==> config.mk <==
export PLATFORM = ihp-sg13g2
export DESIGN_NAME = count_display
export DESIGN_NICKNAME = d
export VERILOG_FILES = /design/src/rtl/count_display_pkg.sv /design/src/rtl/bin2bcd_seq.sv /design/src/rtl/count_display.sv
export SDC_FILE = /design/constraint.sdc
export NUM_CORES = 1
export LEC_CHECK = 0
export BUFFER_PORTS_ARGS = -buffer_cell sg13g2_buf_2
export CORE_MARGIN = 20
export CORE_UTILIZATION = 60
export DETAILED_ROUTE_END_ITERATION = 12
export PLACE_DENSITY_LB_ADDON = 0.05
export SYNTH_ARGS = -nofsm -noshare
export SYNTH_HDL_FRONTEND = slang
export SYNTH_SLANG_ARGS = --single-unit
==> constraint.sdc <==
create_clock -name clk -period 6.07 [get_ports clk]
set_input_delay 0.3035 -clock clk [delete_from_list [all_inputs] [get_ports clk]]
set_output_delay 0.3035 -clock clk [all_outputs]
set_load 0.005 [all_outputs]
==> src/rtl/count_display_pkg.sv <==
// count_display_pkg: shared types and constants for the count_display block.
// Holds the conversion FSM state type, width constants, the seven-segment
// lookup table (active-low {g,f,e,d,c,b,a}) and a digit-encoding helper.
package count_display_pkg;

  // Width of the binary count coming from the counter
  localparam int CNT_W = 10;
  // Four packed BCD nibbles: thousands, hundreds, tens, units
  localparam int BCD_W = 16;
  // Number of physical seven-segment digits
  localparam int DIGITS = 4;
  // Width of the digit-scan index
  localparam int IDX_W = 2;
  // One double-dabble step per input bit
  localparam int SHIFT_CYCLES = CNT_W;
  // Width of the shift-step counter (must hold SHIFT_CYCLES-1)
  localparam int SCNT_W = 4;

  // Conversion FSM states
  typedef enum logic [1:0] {
    IDLE  = 2'd0,
    SHIFT = 2'd1,
    LOAD  = 2'd2
  } conv_state_t;

  // All cathodes off
  localparam logic [6:0] SEG_BLANK = 7'h7F;

  // Active-low cathode patterns for decimal digits 0..9
  localparam logic [6:0] SEG_LUT [10] = '{
    7'h40,  // 0
    7'h79,  // 1
    7'h24,  // 2
    7'h30,  // 3
    7'h19,  // 4
    7'h12,  // 5
    7'h02,  // 6
    7'h78,  // 7
    7'h00,  // 8
    7'h10   // 9
  };

  // Encode one BCD digit; non-decimal codes show as blank rather than garbage
  function automatic logic [6:0] seg_encode(input logic [3:0] digit);
    if (digit <= 4'd9) begin
      return SEG_LUT[digit];
    end
    return SEG_BLANK;
  endfunction

endpackage

==> src/rtl/bin2bcd_seq.sv <==
// bin2bcd_seq: sequential double-dabble binary-to-BCD converter.
// In IDLE a conversion is launched whenever start is high and bin differs
// from the last value converted. SHIFT performs one add-3/shift step per
// clock for CNT_W clocks, LOAD publishes the result on bcd and pulses done
// on the following cycle. busy is high in SHIFT and LOAD.
module bin2bcd_seq
  import count_display_pkg::*;
(
  input  logic             clk,
  input  logic             reset,
  input  logic             start,
  input  logic [CNT_W-1:0] bin,
  output logic [BCD_W-1:0] bcd,
  output logic             done,
  output logic             busy
);

  conv_state_t       state;
  logic [CNT_W-1:0]  src_reg;
  logic [CNT_W-1:0]  last_reg;
  logic [BCD_W-1:0]  work_reg;
  logic [SCNT_W-1:0] shift_cnt;
  logic [BCD_W-1:0]  work_adj;

  // Add 3 to every BCD nibble that is 5 or more before the next shift,
  // so that the shift carries correctly into the next decimal digit
  generate
    for (genvar gi = 0; gi < DIGITS; gi++) begin : g_adj
      assign work_adj[gi*4 +: 4] = (work_reg[gi*4 +: 4] >= 4'd5)
                                   ? work_reg[gi*4 +: 4] + 4'd3
                                   : work_reg[gi*4 +: 4];
    end
  endgenerate

  // Conversion FSM with registered bcd, done and busy outputs
  always_ff @(posedge clk or posedge reset) begin
    if (reset) begin
      state     <= IDLE;
      src_reg   <= '0;
      last_reg  <= '0;
      work_reg  <= '0;
      shift_cnt <= '0;
      bcd       <= '0;
      done      <= 1'b0;
      busy      <= 1'b0;
    end else begin
      done <= 1'b0;
      case (state)
        IDLE: begin
          if (start && (bin != last_reg)) begin
            src_reg   <= bin;
            last_reg  <= bin;
            work_reg  <= '0;
            shift_cnt <= '0;
            busy      <= 1'b1;
            state     <= SHIFT;
          end
        end
        SHIFT: begin
          // Adjusted BCD shifts left, pulling in the next binary MSB
          work_reg <= {work_adj[BCD_W-2:0], src_reg[CNT_W-1]};
          src_reg  <= {src_reg[CNT_W-2:0], 1'b0};
          if (shift_cnt == SCNT_W'(SHIFT_CYCLES - 1)) begin
            state <= LOAD;
          end else begin
            shift_cnt <= shift_cnt + SCNT_W'(1);
          end
        end
        LOAD: begin
          bcd   <= work_reg;
          done  <= 1'b1;
          busy  <= 1'b0;
          state <= IDLE;
        end
        default: begin
          busy  <= 1'b0;
          state <= IDLE;
        end
      endcase
    end
  end

endmodule

==> src/rtl/count_display.sv <==
// count_display: converts a 10-bit count to decimal and scans it onto a
// four-digit, common-anode seven-segment display (Basys3 pinout).
// The binary-to-BCD conversion runs in bin2bcd_seq; the refresh divider,
// digit scan, digit mux and segment encoding live here.
// Optional build macro COUNT_DISPLAY_BLANK_EN: blank leading-zero digits
// (thousands, hundreds, tens); the units digit is always shown.
module count_display
  import count_display_pkg::*;
#(
  parameter int REFRESH_DIV = 100000
) (
  input  logic              clk,
  input  logic              reset,
  input  logic [CNT_W-1:0]  count_in,
  output logic [6:0]        seg,
  output logic [DIGITS-1:0] an,
  output logic              dp,
  output logic              busy
);

  localparam int DIV_W = (REFRESH_DIV > 1) ? $clog2(REFRESH_DIV) : 1;

  logic [DIV_W-1:0] div_cnt;
  logic             tick;
  logic [IDX_W-1:0] idx;
  logic [IDX_W-1:0] idx_next;
  logic [BCD_W-1:0] conv_bcd;
  logic             conv_done;
  logic [BCD_W-1:0] bcd_reg;
  logic [DIGITS-1:0] blank;
  logic [6:0]       digit_seg [DIGITS];

  // Decimal point is never used
  assign dp = 1'b1;

  // Converter restarts on its own whenever count_in moves away from the
  // last converted value, so the request is permanently enabled
  bin2bcd_seq u_bin2bcd (
    .clk   (clk),
    .reset (reset),
    .start (1'b1),
    .bin   (count_in),
    .bcd   (conv_bcd),
    .done  (conv_done),
    .busy  (busy)
  );

  // Capture each finished conversion; the display only samples it on ticks
  always_ff @(posedge clk or posedge reset) begin
    if (reset) begin
      bcd_reg <= '0;
    end else if (conv_done) begin
      bcd_reg <= conv_bcd;
    end
  end

  // Refresh divider: tick once every REFRESH_DIV clocks
  assign tick = (div_cnt == DIV_W'(REFRESH_DIV - 1));

  always_ff @(posedge clk or posedge reset) begin
    if (reset) begin
      div_cnt <= '0;
    end else if (tick) begin
      div_cnt <= '0;
    end else begin
      div_cnt <= div_cnt + DIV_W'(1);
    end
  end

  // Leading-zero blanking mask; the units digit is never blanked
`ifdef COUNT_DISPLAY_BLANK_EN
  generate
    for (genvar gi = 1; gi < DIGITS; gi++) begin : g_blank
      if (gi == DIGITS - 1) begin : g_top
        assign blank[gi] = (bcd_reg[gi*4 +: 4] == 4'd0);
      end else begin : g_lower
        assign blank[gi] = blank[gi+1] && (bcd_reg[gi*4 +: 4] == 4'd0);
      end
    end
  endgenerate
  assign blank[0] = 1'b0;
`else
  assign blank = '0;
`endif

  // Per-digit segment pattern, ready for the scan mux
  generate
    for (genvar gi = 0; gi < DIGITS; gi++) begin : g_digit
      assign digit_seg[gi] = blank[gi] ? SEG_BLANK
                                       : seg_encode(bcd_reg[gi*4 +: 4]);
    end
  endgenerate

  assign idx_next = idx + IDX_W'(1);

  // Digit scan: on each tick advance idx and register the matching anode
  // and cathode pattern; idx resets to 3 so the first tick lands on digit 0
  always_ff @(posedge clk or posedge reset) begin
    if (reset) begin
      idx <= IDX_W'(DIGITS - 1);
      an  <= '1;
      seg <= SEG_BLANK;
    end else if (tick) begin
      idx <= idx_next;
      an  <= ~(DIGITS'(1) << idx_next);
      seg <= digit_seg[idx_next];
    end
  end

endmodule

==> impl_metrics.ini, run 1 <==
[outcome]
status = complete, but fails checks
failed_checks = max-fanout violations

[cells_and_area]
multiInputGateArea_sq_um = 3840
mostFrequentLayoutCells = dfrbpq_1 (106), o21ai_1 (59), nand2_1 (56), inv_1 (52), nor2_1 (40)
fillCellCount = 744
area_growth_pct = 5.97
drive_gt1_share_pct = 7.01
nets = 607
layout.cells.most_common = dfrbpq_1
post_layout_nonfiller_instances = 599
antenna_diodes = 0
max_flop_register = div_cnt
largest_register_ff_count = 17
layout.area.seq_sq_um = 5190

[synthesis]
synth-seq-area-share_pct = 53.9
ys_ff_latch = 106
netlist_instances = 554
mappedNetlistArea_sq_um = 9630
synth-compound-area-share_pct = 11.8
synth_simple_gate_area_share_pct = 16.6
yosys-mux-area-fraction_pct = 6.05
synth.net_count = 566
synthFlopType = dfrbpq_1
ys_top_cells_by_area = dfrbpq_1 (54%), mux2_1 (5.7%), o21ai_1 (5.6%), xnor2_1 (4.7%), nand2_1 (4.2%)
dominant_combinational_cell_family_by_area_after_synthesis = simple AND/OR/NAND/NOR gates
synth.largest_area_cell = dfrbpq_1
ys.warnings.count = 1
synth_cell_type_count = 32
synth.top_cell.area_share_pct = 53.9
synthesized_area_per_cell_sq_um = 17.4
yosys.area_share.xor_xnor_pct = 5.43

[critical_path]
timing.rr.start = u_bin2bcd.last_reg[3]
cp_slowest_cell = buf_1
cp-startpoint = u_bin2bcd.last_reg[3]
crit_cells = 7
worst_path_dominant_cell_family = simple AND/OR/NAND/NOR gates
crit_arrival_ns = 1.73
startpoint_type = register
crit_path_cell_trace = xnor2_1, nand4_1, nor4_2, buf_1, buf_1, nand2b_1, mux2_1
crit_path_max_fanout = 8
timing.critical_path.buf_inv = 2
endpoint = u_bin2bcd.last_reg[9]
worstRegToRegCells = 7
cp_slowest_stage_delay_ns = 0.21
critPathRequiredTime_ns = 6.29
critPathMostFrequentCell = buf_1
rrSetupSlack_ns = 4.56
criticalPathCategory = reg -> reg
setup.worst_path.end_class = register
regToRegEndpoint = u_bin2bcd.last_reg[9]

[timing]
skew_ns = 0.00366
finalSetupViolations = 0
clock.fmax_mhz = 663
max-slew-margin-rel_pct = 90.2
fin_setup_tns_ns = 0
endpoints_failing_hold = 0
grt_setup_unrepaired = false
report.final.slew_viol_count = 0
tightestPinTransition_ns = 0.245
period_share_pct = 24.9
fanout_violations = 1
final.min_clock_period_ns = 1.51

[clock_network]
clk_transition_reported_paths_ns = 0.04
insertion_delay_ns = 0.33
clk_path_buf_depth = 2
post_cts_hold_buffer_count = 0
cts_tree = built
cts.repair_timing.setup_buffer_count = 0
clock_tree.root_cell = buf_4
post_cts.resized_instances = 0
clock_tree.htree_level_count = 4
cts.sinks = 106
tritoncts.num_buffers = 17

[power_and_ir_drop]
combinational_cell_fraction_of_total_power_pct = 20.2
peakVddDrop_mv = 2.40
power_switching_mw = 0.500
internal_power_mw = 1.64
sequentialPowerShare_pct = 62.8
swShare_pct = 23.4
share_clk_of_total_power_pct = 17.0
p_leak_nw = 370
p_per_area_nw_per_um2 = 209

[floorplan]
top_level_ports = 25
floorplan.rows = 32
die-area_sq_um = 27800
n_taps = 0
core-area_sq_um = 15300
die_h_microns = 167
initial_utilization_pct = 63.0
dieWidth_microns = 167

[route]
route.metal4.wl_microns = 442
drt.antenna.violating_nets = 0
wl_per_cell_microns = 22.7
drt-metal2-wl_microns = 7300
postRouteWirelength_microns = 13600
detail_route.vias_per_cell = 6.35
metal3RoutedLength_microns = 5850
drt-pass1-iter-count = 4
first_iter_violations = 180
via_total_after_detailed_routing = 3801
drc = 0

[run]
maxcap_violations = 0

[global_route]
via_count_of_the_first_global_routing_pass = 3924
globalRouteTotalUtil_pct = 6.93
pin_count_of_the_biggest_net_entering_global_routing = 17
gr-total-overflow = 0
grt_pass1_wl_microns = 23100
initial_antenna_violation_count = 0

[hold_path]
min-delay-path-class = in -> reg

[placement]
gp_congestion = 0.518
place_hpwl_microns = 10600
portBuffers = 23
place.detailed.instances = 576
cell usage after synthesis (4+ instances only):
| library cell | n |
|---|---|
| a21oi_1 | 14 |
| and2_1 | 7 |
| a21o_1 | 25 |
| nand4_1 | 5 |
| o21ai_1 | 59 |
| nand2b_1 | 14 |
| xor2_1 | 5 |
| and4_1 | 5 |
| xnor2_1 | 31 |
| nor2b_1 | 7 |
| nand3_1 | 13 |
| nor2_1 | 40 |
| buf_2 | 6 |
| nor3_1 | 9 |
| a221oi_1 | 5 |
| a22oi_1 | 8 |
| nand2_1 | 56 |
| buf_1 | 30 |
| and3_1 | 4 |
| or2_1 | 4 |
| dfrbpq_1 | 106 |
| nor4_1 | 15 |
| inv_1 | 46 |
| mux2_1 | 30 |
per-layer routing:
layer | GRT usage (%) | up-vias | part of all wire [%]
Metal5 | 0 | - | 0
Metal1 | - | 2029 | -
Metal4 | 0.0484 | 0 | 3.3
Metal2 | 17.9 | 1684 | 54
Metal3 | 10.6 | 88 | 43
logic make-up after synthesis:
| group | Yosys count |
|---|---|
| mux | 31 |
| xor+xnor | 36 |
| flops | 106 |
| buf+inv | 85 |
| other cells | 1 |
| compound gates | 111 |
| simple gates | 184 |
worst min path at each step:
stage / start / cells after the start / slack [ns] / to
floorplan: div_cnt[3] / 1 / 0.26 / div_cnt[3]
global placement: div_cnt[3] / 1 / 0.27 / div_cnt[3]
detailed placement: seg[1] / 2 / 0.28 / seg[1]
CTS: count_in[5] / 3 / 0.16 / u_bin2bcd.last_reg[5]
global route: count_in[3] / 2 / 0.15 / u_bin2bcd.last_reg[3]
finish: count_in[0] / 2 / 0.18 / u_bin2bcd.last_reg[0]
through the flow:
stage / instance area [sq um] / util (%) / setup WS, ns / hold slack [ns] / power [mW]
2_1_floorplan: 9630 / - / 3.74 / 0.259 / 1.69
3_3_place_gp: 9780 / 64.0 / 4.45 / 0.268 / 1.77
3_5_place_dp: 9780 / 64.0 / 4.42 / 0.277 / 1.78
4_1_cts: 10200 / 66.8 / 4.56 / 0.160 / 2.15
5_1_grt: 10200 / 66.8 / 4.46 / 0.152 / 2.25
6_report: 10200 / 66.8 / 4.56 / 0.183 / 2.14
layout make-up:
type | instances | share of cell area, %
Tie cell | 1 | 0.0711
Sequential cell | 106 | 50.9
Timing Repair Buffer | 61 | 4.75
Multi-Input combinational cell | 362 | 37.7
Clock inverter | 6 | 0.320
Inverter | 46 | 2.45
Clock buffer | 17 | 3.84
power by group through the flow:
stage / clock [mW] / combinational, mW / sequential (mW)
final: 0.363 / 0.432 / 1.34
after detailed placement: 0 / 0.429 / 1.35
after CTS: 0.373 / 0.432 / 1.34
after global routing: 0.393 / 0.491 / 1.36
after global placement: 0 / 0.421 / 1.35
after floorplan: 0 / 0.400 / 1.29
Note: power is estimated with default switching activity, not from simulation.
==> run 2, diff against run 1 <==
--- a/config.mk
+++ b/config.mk
@@ -5,6 +5,7 @@
 export SDC_FILE = /design/constraint.sdc
 export NUM_CORES = 1
 export LEC_CHECK = 0
+export ABC_AREA = 1
 export BUFFER_PORTS_ARGS = -buffer_cell sg13g2_buf_2
 export CORE_MARGIN = 20
 export CORE_UTILIZATION = 60
==> constraint.sdc (replaced) <==
create_clock -name clk -period 1.5 [get_ports clk]
set_input_delay 0.075 -clock clk [delete_from_list [all_inputs] [get_ports clk]]
set_output_delay 0.075 -clock clk [all_outputs]
set_load 0.005 [all_outputs]
==> run 2 against run 1 <==
  * The run still ends with max-fanout violations unresolved
  * Clock skew up 0.0056 ns
  * Via count rose by 7.5%
  * Critical path type unchanged
  * Register-to-register slack worse by 4.6 ns
  * Largest power group unchanged
  * Cell area increased by 2.5%
  * First-iteration DRC count rose by 0.56%
  * Count of clock-buffer cells in the layout did not move
==> impl_metrics.ini, run 2 <==
[outcome]
status = complete, but fails checks
failed_checks = max-fanout violations

[cells_and_area]
layout.cells.most_common = dfrbpq_1
drive_gt1_share_pct = 9.80
fillCellCount = 684
mostFrequentLayoutCells = dfrbpq_1 (104), inv_1 (91), o21ai_1 (71), nor2_1 (69), nand2_1 (67)
largest_register_ff_count = 17
nets = 692
post_layout_nonfiller_instances = 684
antenna_diodes = 0
area_growth_pct = 13.8
fin_area_sq_um = 10500
max_flop_register = div_cnt

[timing]
skew_ns = 0.00930
max-slew-margin-rel_pct = 89.5
fanout_violations = 1
report.final.slew_viol_count = 0
clock.fmax_mhz = 670
final.min_clock_period_ns = 1.49
finalSetupViolations = 0
tightestPinTransition_ns = 0.262
endpoints_failing_hold = 0
grt_setup_unrepaired = true
period_share_pct = 99.5
fin_setup_tns_ns = 0

[global_route]
via_count_of_the_first_global_routing_pass = 4083
gr-total-overflow = 0
pin_count_of_the_biggest_net_entering_global_routing = 17
initial_antenna_violation_count = 0
grt_pass1_wl_microns = 23900
globalRouteTotalUtil_pct = 7.61

[route]
postRouteWirelength_microns = 14300
drt-pass1-iter-count = 4
wl_per_cell_microns = 20.9
detail_route.vias_per_cell = 5.98
first_iter_violations = 181
drt.antenna.violating_nets = 0
via_total_after_detailed_routing = 4087
drc = 0

[power_and_ir_drop]
p_leak_nw = 342
peakVddDrop_mv = 22.2
p_per_area_nw_per_um2 = 852

[placement]
place_hpwl_microns = 10900
gp_congestion = 0.540
portBuffers = 23
place.detailed.instances = 638
placed_area_sq_um = 9700

[synthesis]
synth.largest_area_cell = dfrbpq_1
synth.net_count = 595
mappedNetlistArea_sq_um = 9190
synth.top_cell.area_share_pct = 56.5
ys_ff_latch = 106
netlist_instances = 583
synthFlopType = dfrbpq_1
synthMostInstantiatedCell = dfrbpq_1
synth_cell_type_count = 27
ys.warnings.count = 1
synth-seq-area-share_pct = 56.5
synthesized_area_per_cell_sq_um = 15.8
synthTopCellsByCount = dfrbpq_1 (106), inv_1 (87), o21ai_1 (71), nand2_1 (70), nor2_1 (69)
ys_top_cells_by_area = dfrbpq_1 (57%), o21ai_1 (7.0%), nand2_1 (5.5%), nor2_1 (5.5%), inv_1 (5.2%)

[floorplan]
floorplan.rows = 32
dieWidth_microns = 164
initial_utilization_pct = 61.6
top_level_ports = 25
die-area_sq_um = 26800
die_h_microns = 164
n_taps = 0
core-area_sq_um = 14900

[critical_path]
crit_arrival_ns = 1.71
critPathRequiredTime_ns = 1.72
startpoint_type = register
crit_path_max_fanout = 4
worstRegToRegCells = 9
criticalPathCategory = reg -> reg
timing.rr.start = div_cnt[0]
cp-startpoint = div_cnt[0]
setup.worst_path.end_class = register

[clock_network]
clock_tree.htree_level_count = 4
clk_transition_reported_paths_ns = 0.04
tritoncts.num_buffers = 17
clock_tree.root_cell = buf_4
clk_path_buf_depth = 2
insertion_delay_ns = 0.34
cts_tree = built
cts.sinks = 106

[hold_path]
min-delay-path-class = reg -> reg
worst_hold_path.num_cells = 1
worstHoldStart = div_cnt[0]

[run]
maxcap_violations = 0
-- run 2: per-stage QoR --
stage          utilization (%)  setup WS [ns]  hold WS [ns]  total power [mW]
3_3_place_gp              65.0         0.0833         0.269              7.25
2_1_floorplan                -         0.0425         0.188              6.80
3_5_place_dp              65.0       -0.00357         0.278              7.35
5_1_grt                   70.1         -0.118         0.274              9.38
6_report                  70.1        0.00784         0.264              8.91
4_1_cts                   69.0        0.00192         0.287              8.87
-- run 2: power by group --
part / total (mW) / switching (mW) / internal [mW]
sequential: 5.38 / 0.332 / 5.04
clock: 1.49 / 0.668 / 0.817
combinational: 2.05 / 1.23 / 0.812
total: 8.91 / 2.23 / 6.67
-- run 2: path summary, 6_finish.rpt --
check / end / slack (ns)
worst max-delay path: div_cnt[16] / 0.008
worst min-delay path: div_cnt[0] / 0.26
worst max register to register: div_cnt[16] / 0.008
worst min register to register: div_cnt[0] / 0.26
max in group asynchronous: u_bin2bcd.bcd[14] / 0.66
min in group asynchronous: div_cnt[15] / 0.38
-- run 2: routing by layer --
metal,track usage (%),up-vias,routed length (microns)
Metal5,0,-,0
Metal3,11.5,94,6110
Metal4,0.602,0,636
Metal2,19.3,1811,7540
Metal1,-,2182,-
-- run 2: logic make-up (layout without fill, tap and decap cells) --
logic type / Yosys count / after routing / synth area share, %
other: 1 / 1 / 0.0790
flip-flops: 106 / 106 / 56.5
AO/OA/AOI/OAI: 128 / 128 / 13.0
XOR/XNOR: 19 / 19 / 3.00
AND/OR/NAND/NOR: 215 / 215 / 19.4
multiplexers: 6 / 6 / 1.18
buffers and inverters: 108 / 209 / 6.81
-- run 2: area by class of cell --
type	count	area (sq um)	area share (%)
Clock buffer	17	392	3.75
Inverter	87	477	4.57
Sequential cell	106	5200	49.7
Tie cell	1	7.26	0.0694
Timing Repair Buffer	99	963	9.22
Clock inverter	6	32.7	0.312
Multi-Input combinational cell	368	3380	32.4
-- run 2: what timing repair did --
| item | 4_1_cts | 5_1_grt |
|---|---|---|
| hold endpoints to repair | 15 | 0 |
| setup buffers | 0 | 12 |
| setup endpoints to repair | 4 | 45 |
| resized for setup | 1 | 14 |
| hold buffers | 11 | 0 |
| pin swaps | 0 | 8 |
-- run 2: critical path, cell delays in order, from the launching register on --
cell and delay, ns:
dfrbpq_2 0.20, nand2_2 0.08, nor3_2 0.14, nand4_1 0.20
nor3_2 0.14, nand4_1 0.16, nor3_2 0.17, nand3_1 0.16
nand2b_2 0.05, nor2b_2 0.09
==> run 3, diff against run 2 <==
--- a/config.mk
+++ b/config.mk
@@ -6,10 +6,11 @@
 export NUM_CORES = 1
 export LEC_CHECK = 0
 export ABC_AREA = 1
-export BUFFER_PORTS_ARGS = -buffer_cell sg13g2_buf_2
+export CORE_ASPECT_RATIO = 0.75
 export CORE_MARGIN = 20
 export CORE_UTILIZATION = 60
 export DETAILED_ROUTE_END_ITERATION = 12
+export DONT_BUFFER_PORTS = 1
 export PLACE_DENSITY_LB_ADDON = 0.05
 export SYNTH_ARGS = -nofsm -noshare
 export SYNTH_HDL_FRONTEND = slang
==> run 3 against run 2 <==
  * The run still ends with max-fanout violations unresolved
  * Power grew 10%
  * Core utilization rose by 2.4 points
  * Global-route usage hardly changed
  * Largest power group unchanged
==> impl_metrics.ini, run 3 (same netlist as run 2, synthesis figures left out) <==
[timing]
finalSetupViolations = 0
clock.fmax_mhz = 687
report.final.slew_viol_count = 0
tightestPinTransition_ns = 0.321
max-slew-margin-rel_pct = 87.2
fanout_violations = 1
final.min_clock_period_ns = 1.46
skew_ns = 0.0137
endpoints_failing_hold = 0
period_share_pct = 97.0

[clock_network]
clock_tree.htree_level_count = 4
cts.sinks = 106
clk_transition_reported_paths_ns = 0.03
tritoncts.num_buffers = 17
insertion_delay_ns = 0.30
clk_path_buf_depth = 2
clock_tree.root_cell = buf_8
cts_tree = built

[route]
detail_route.vias_per_cell = 6.05
via_total_after_detailed_routing = 3986
drt-pass1-iter-count = 4
drt.antenna.violating_nets = 0
postRouteWirelength_microns = 14700
drc = 0
first_iter_violations = 158
wl_per_cell_microns = 22.4

[cells_and_area]
layout.area.seq_sq_um = 5200
fillCellCount = 627
layout.cells.most_common = dfrbpq_1
mostFrequentLayoutCells = dfrbpq_1 (104), inv_1 (92), o21ai_1 (71), nor2_1 (69), nand2_1 (68)
nets = 667
drive_gt1_share_pct = 6.07
fin_area_sq_um = 10500
max_flop_register = div_cnt
multiInputGateArea_sq_um = 3400
area_growth_pct = 14.8
antenna_diodes = 0
largest_register_ff_count = 17

[power_and_ir_drop]
fin_total_pwr_mw = 9.82
p_leak_nw = 324
peakVddDrop_mv = 8.13
share_clk_of_total_power_pct = 24.4
swShare_pct = 24.1
p_per_area_nw_per_um2 = 931
sequentialPowerShare_pct = 55.1
combinational_cell_fraction_of_total_power_pct = 20.5
power_switching_mw = 2.36
internal_power_mw = 7.45

[global_route]
groute.layer.metal3.usage_pct = 13.3
grt_pass1_wl_microns = 24100
pin_count_of_the_biggest_net_entering_global_routing = 17
initial_antenna_violation_count = 0
globalRouteTotalUtil_pct = 7.57
grt-busiest-layer = Metal2
global_route.usage.metal2_pct = 17.4
metal4_usage_pct = 0
gr-total-overflow = 0
via_count_of_the_first_global_routing_pass = 4158

[floorplan]
dieWidth_microns = 183
die-area_sq_um = 26900
n_taps = 0
top_level_ports = 25
floorplan.rows = 27
core-area_sq_um = 14500
die_h_microns = 147
initial_utilization_pct = 63.2

[outcome]
status = complete, but fails checks
failed_checks = max-fanout violations

[critical_path]
critPathRequiredTime_ns = 1.67
crit_path_max_fanout = 8
startpoint_type = register
crit_arrival_ns = 1.63
criticalPathCategory = reg -> reg
setup.worst_path.end_class = register

[run]
maxcap_violations = 0

[placement]
placed_area_sq_um = 9480
gp_congestion = 0.496
place_hpwl_microns = 11000
portBuffers = 0

[hold_path]
min-delay-path-class = in -> reg
-- run 3: cell count changes in the layout (fill, tap and decap cells not counted), moves of 2 or more --
cell,previous run,this run
buf_1,52,54
buf_16,0,16
buf_2,28,6
buf_4,5,1
buf_8,20,3
-- run 3: worst paths after layout --
| kind | start | cells after the start | endpoint | slack (ns) |
|---|---|---|---|---|
| worst max-delay path | u_bin2bcd.last_reg[9] | 9 | u_bin2bcd.last_reg[6] | 0.04 |
| min in group asynchronous | reset | 2 | bcd_reg[11] | 0.38 |
| worst min-delay path | count_in[3] | 4 | u_bin2bcd.src_reg[3] | 0.009 |
| max in group asynchronous | reset | 4 | u_bin2bcd.src_reg[0] | 0.57 |
| worst max register to register | u_bin2bcd.last_reg[9] | 9 | u_bin2bcd.last_reg[6] | 0.04 |
| worst min register to register | div_cnt[0] | 1 | div_cnt[0] | 0.26 |
-- run 3: cell type report --
type	count	area share (%)
Tie cell	1	0.0688
Clock buffer	17	7.10
Sequential cell	106	49.3
Multi-Input combinational cell	368	32.2
Clock inverter	6	0.310
Inverter	87	4.51
Timing Repair Buffer	74	6.52
-- run 3: worst max-delay path, stage by stage, from the launching register on --
cell and delay (ns):
dfrbpq_1 0.17, inv_1 0.04, nand2b_1 0.06, a21oi_1 0.08, nand3_1 0.12, nor4_2 0.17
nand4_1 0.21, nand2_1 0.20, buf_8 0.14, mux2_1 0.16
-- run 3: power by group through the flow --
| stage | clock network (mW) | logic [mW] | registers (mW) |
|---|---|---|---|
| after global routing | 2.53 | 2.28 | 5.47 |
| after detailed placement | 0 | 1.95 | 5.44 |
| after CTS | 2.43 | 1.99 | 5.41 |
| after global placement | 0 | 1.89 | 5.42 |
| after floorplan | 0 | 1.48 | 5.33 |
| final | 2.39 | 2.01 | 5.41 |
-- run 3: stage by stage --
| step | setup slack [ns] | setup TNS, ns | util (%) | instances | hold WS [ns] |
|---|---|---|---|---|---|
| 2_1_floorplan | 0.0425 | 0 | - | 583 | 0.188 |
| 3_3_place_gp | 0.102 | 0 | 65.2 | 617 | 0.193 |
| 3_5_place_dp | 0.0425 | 0 | 65.2 | 617 | 0.199 |
| 4_1_cts | 0.0304 | 0 | 72.0 | 654 | 0.00287 |
| 5_1_grt | -0.0680 | -1.11 | 72.5 | 659 | 0.0131 |
| 6_report | 0.0450 | 0 | 72.5 | 659 | 0.00908 |
-- run 3: what timing repair did --
item,4_1_cts,5_1_grt
hold buffers,11,0
pin swaps,2,6
endpoints found under the hold margin,22,0
gates resized for setup,0,8
setup endpoints to repair,1,38
setup buffers,3,5
-- run 3: per-layer routing --
metal / up-vias / wire length [microns]
Metal5: - / 0
Metal4: 0 / 270
Metal3: 56 / 7120
Metal2: 1798 / 7340
Metal1: 2132 / -
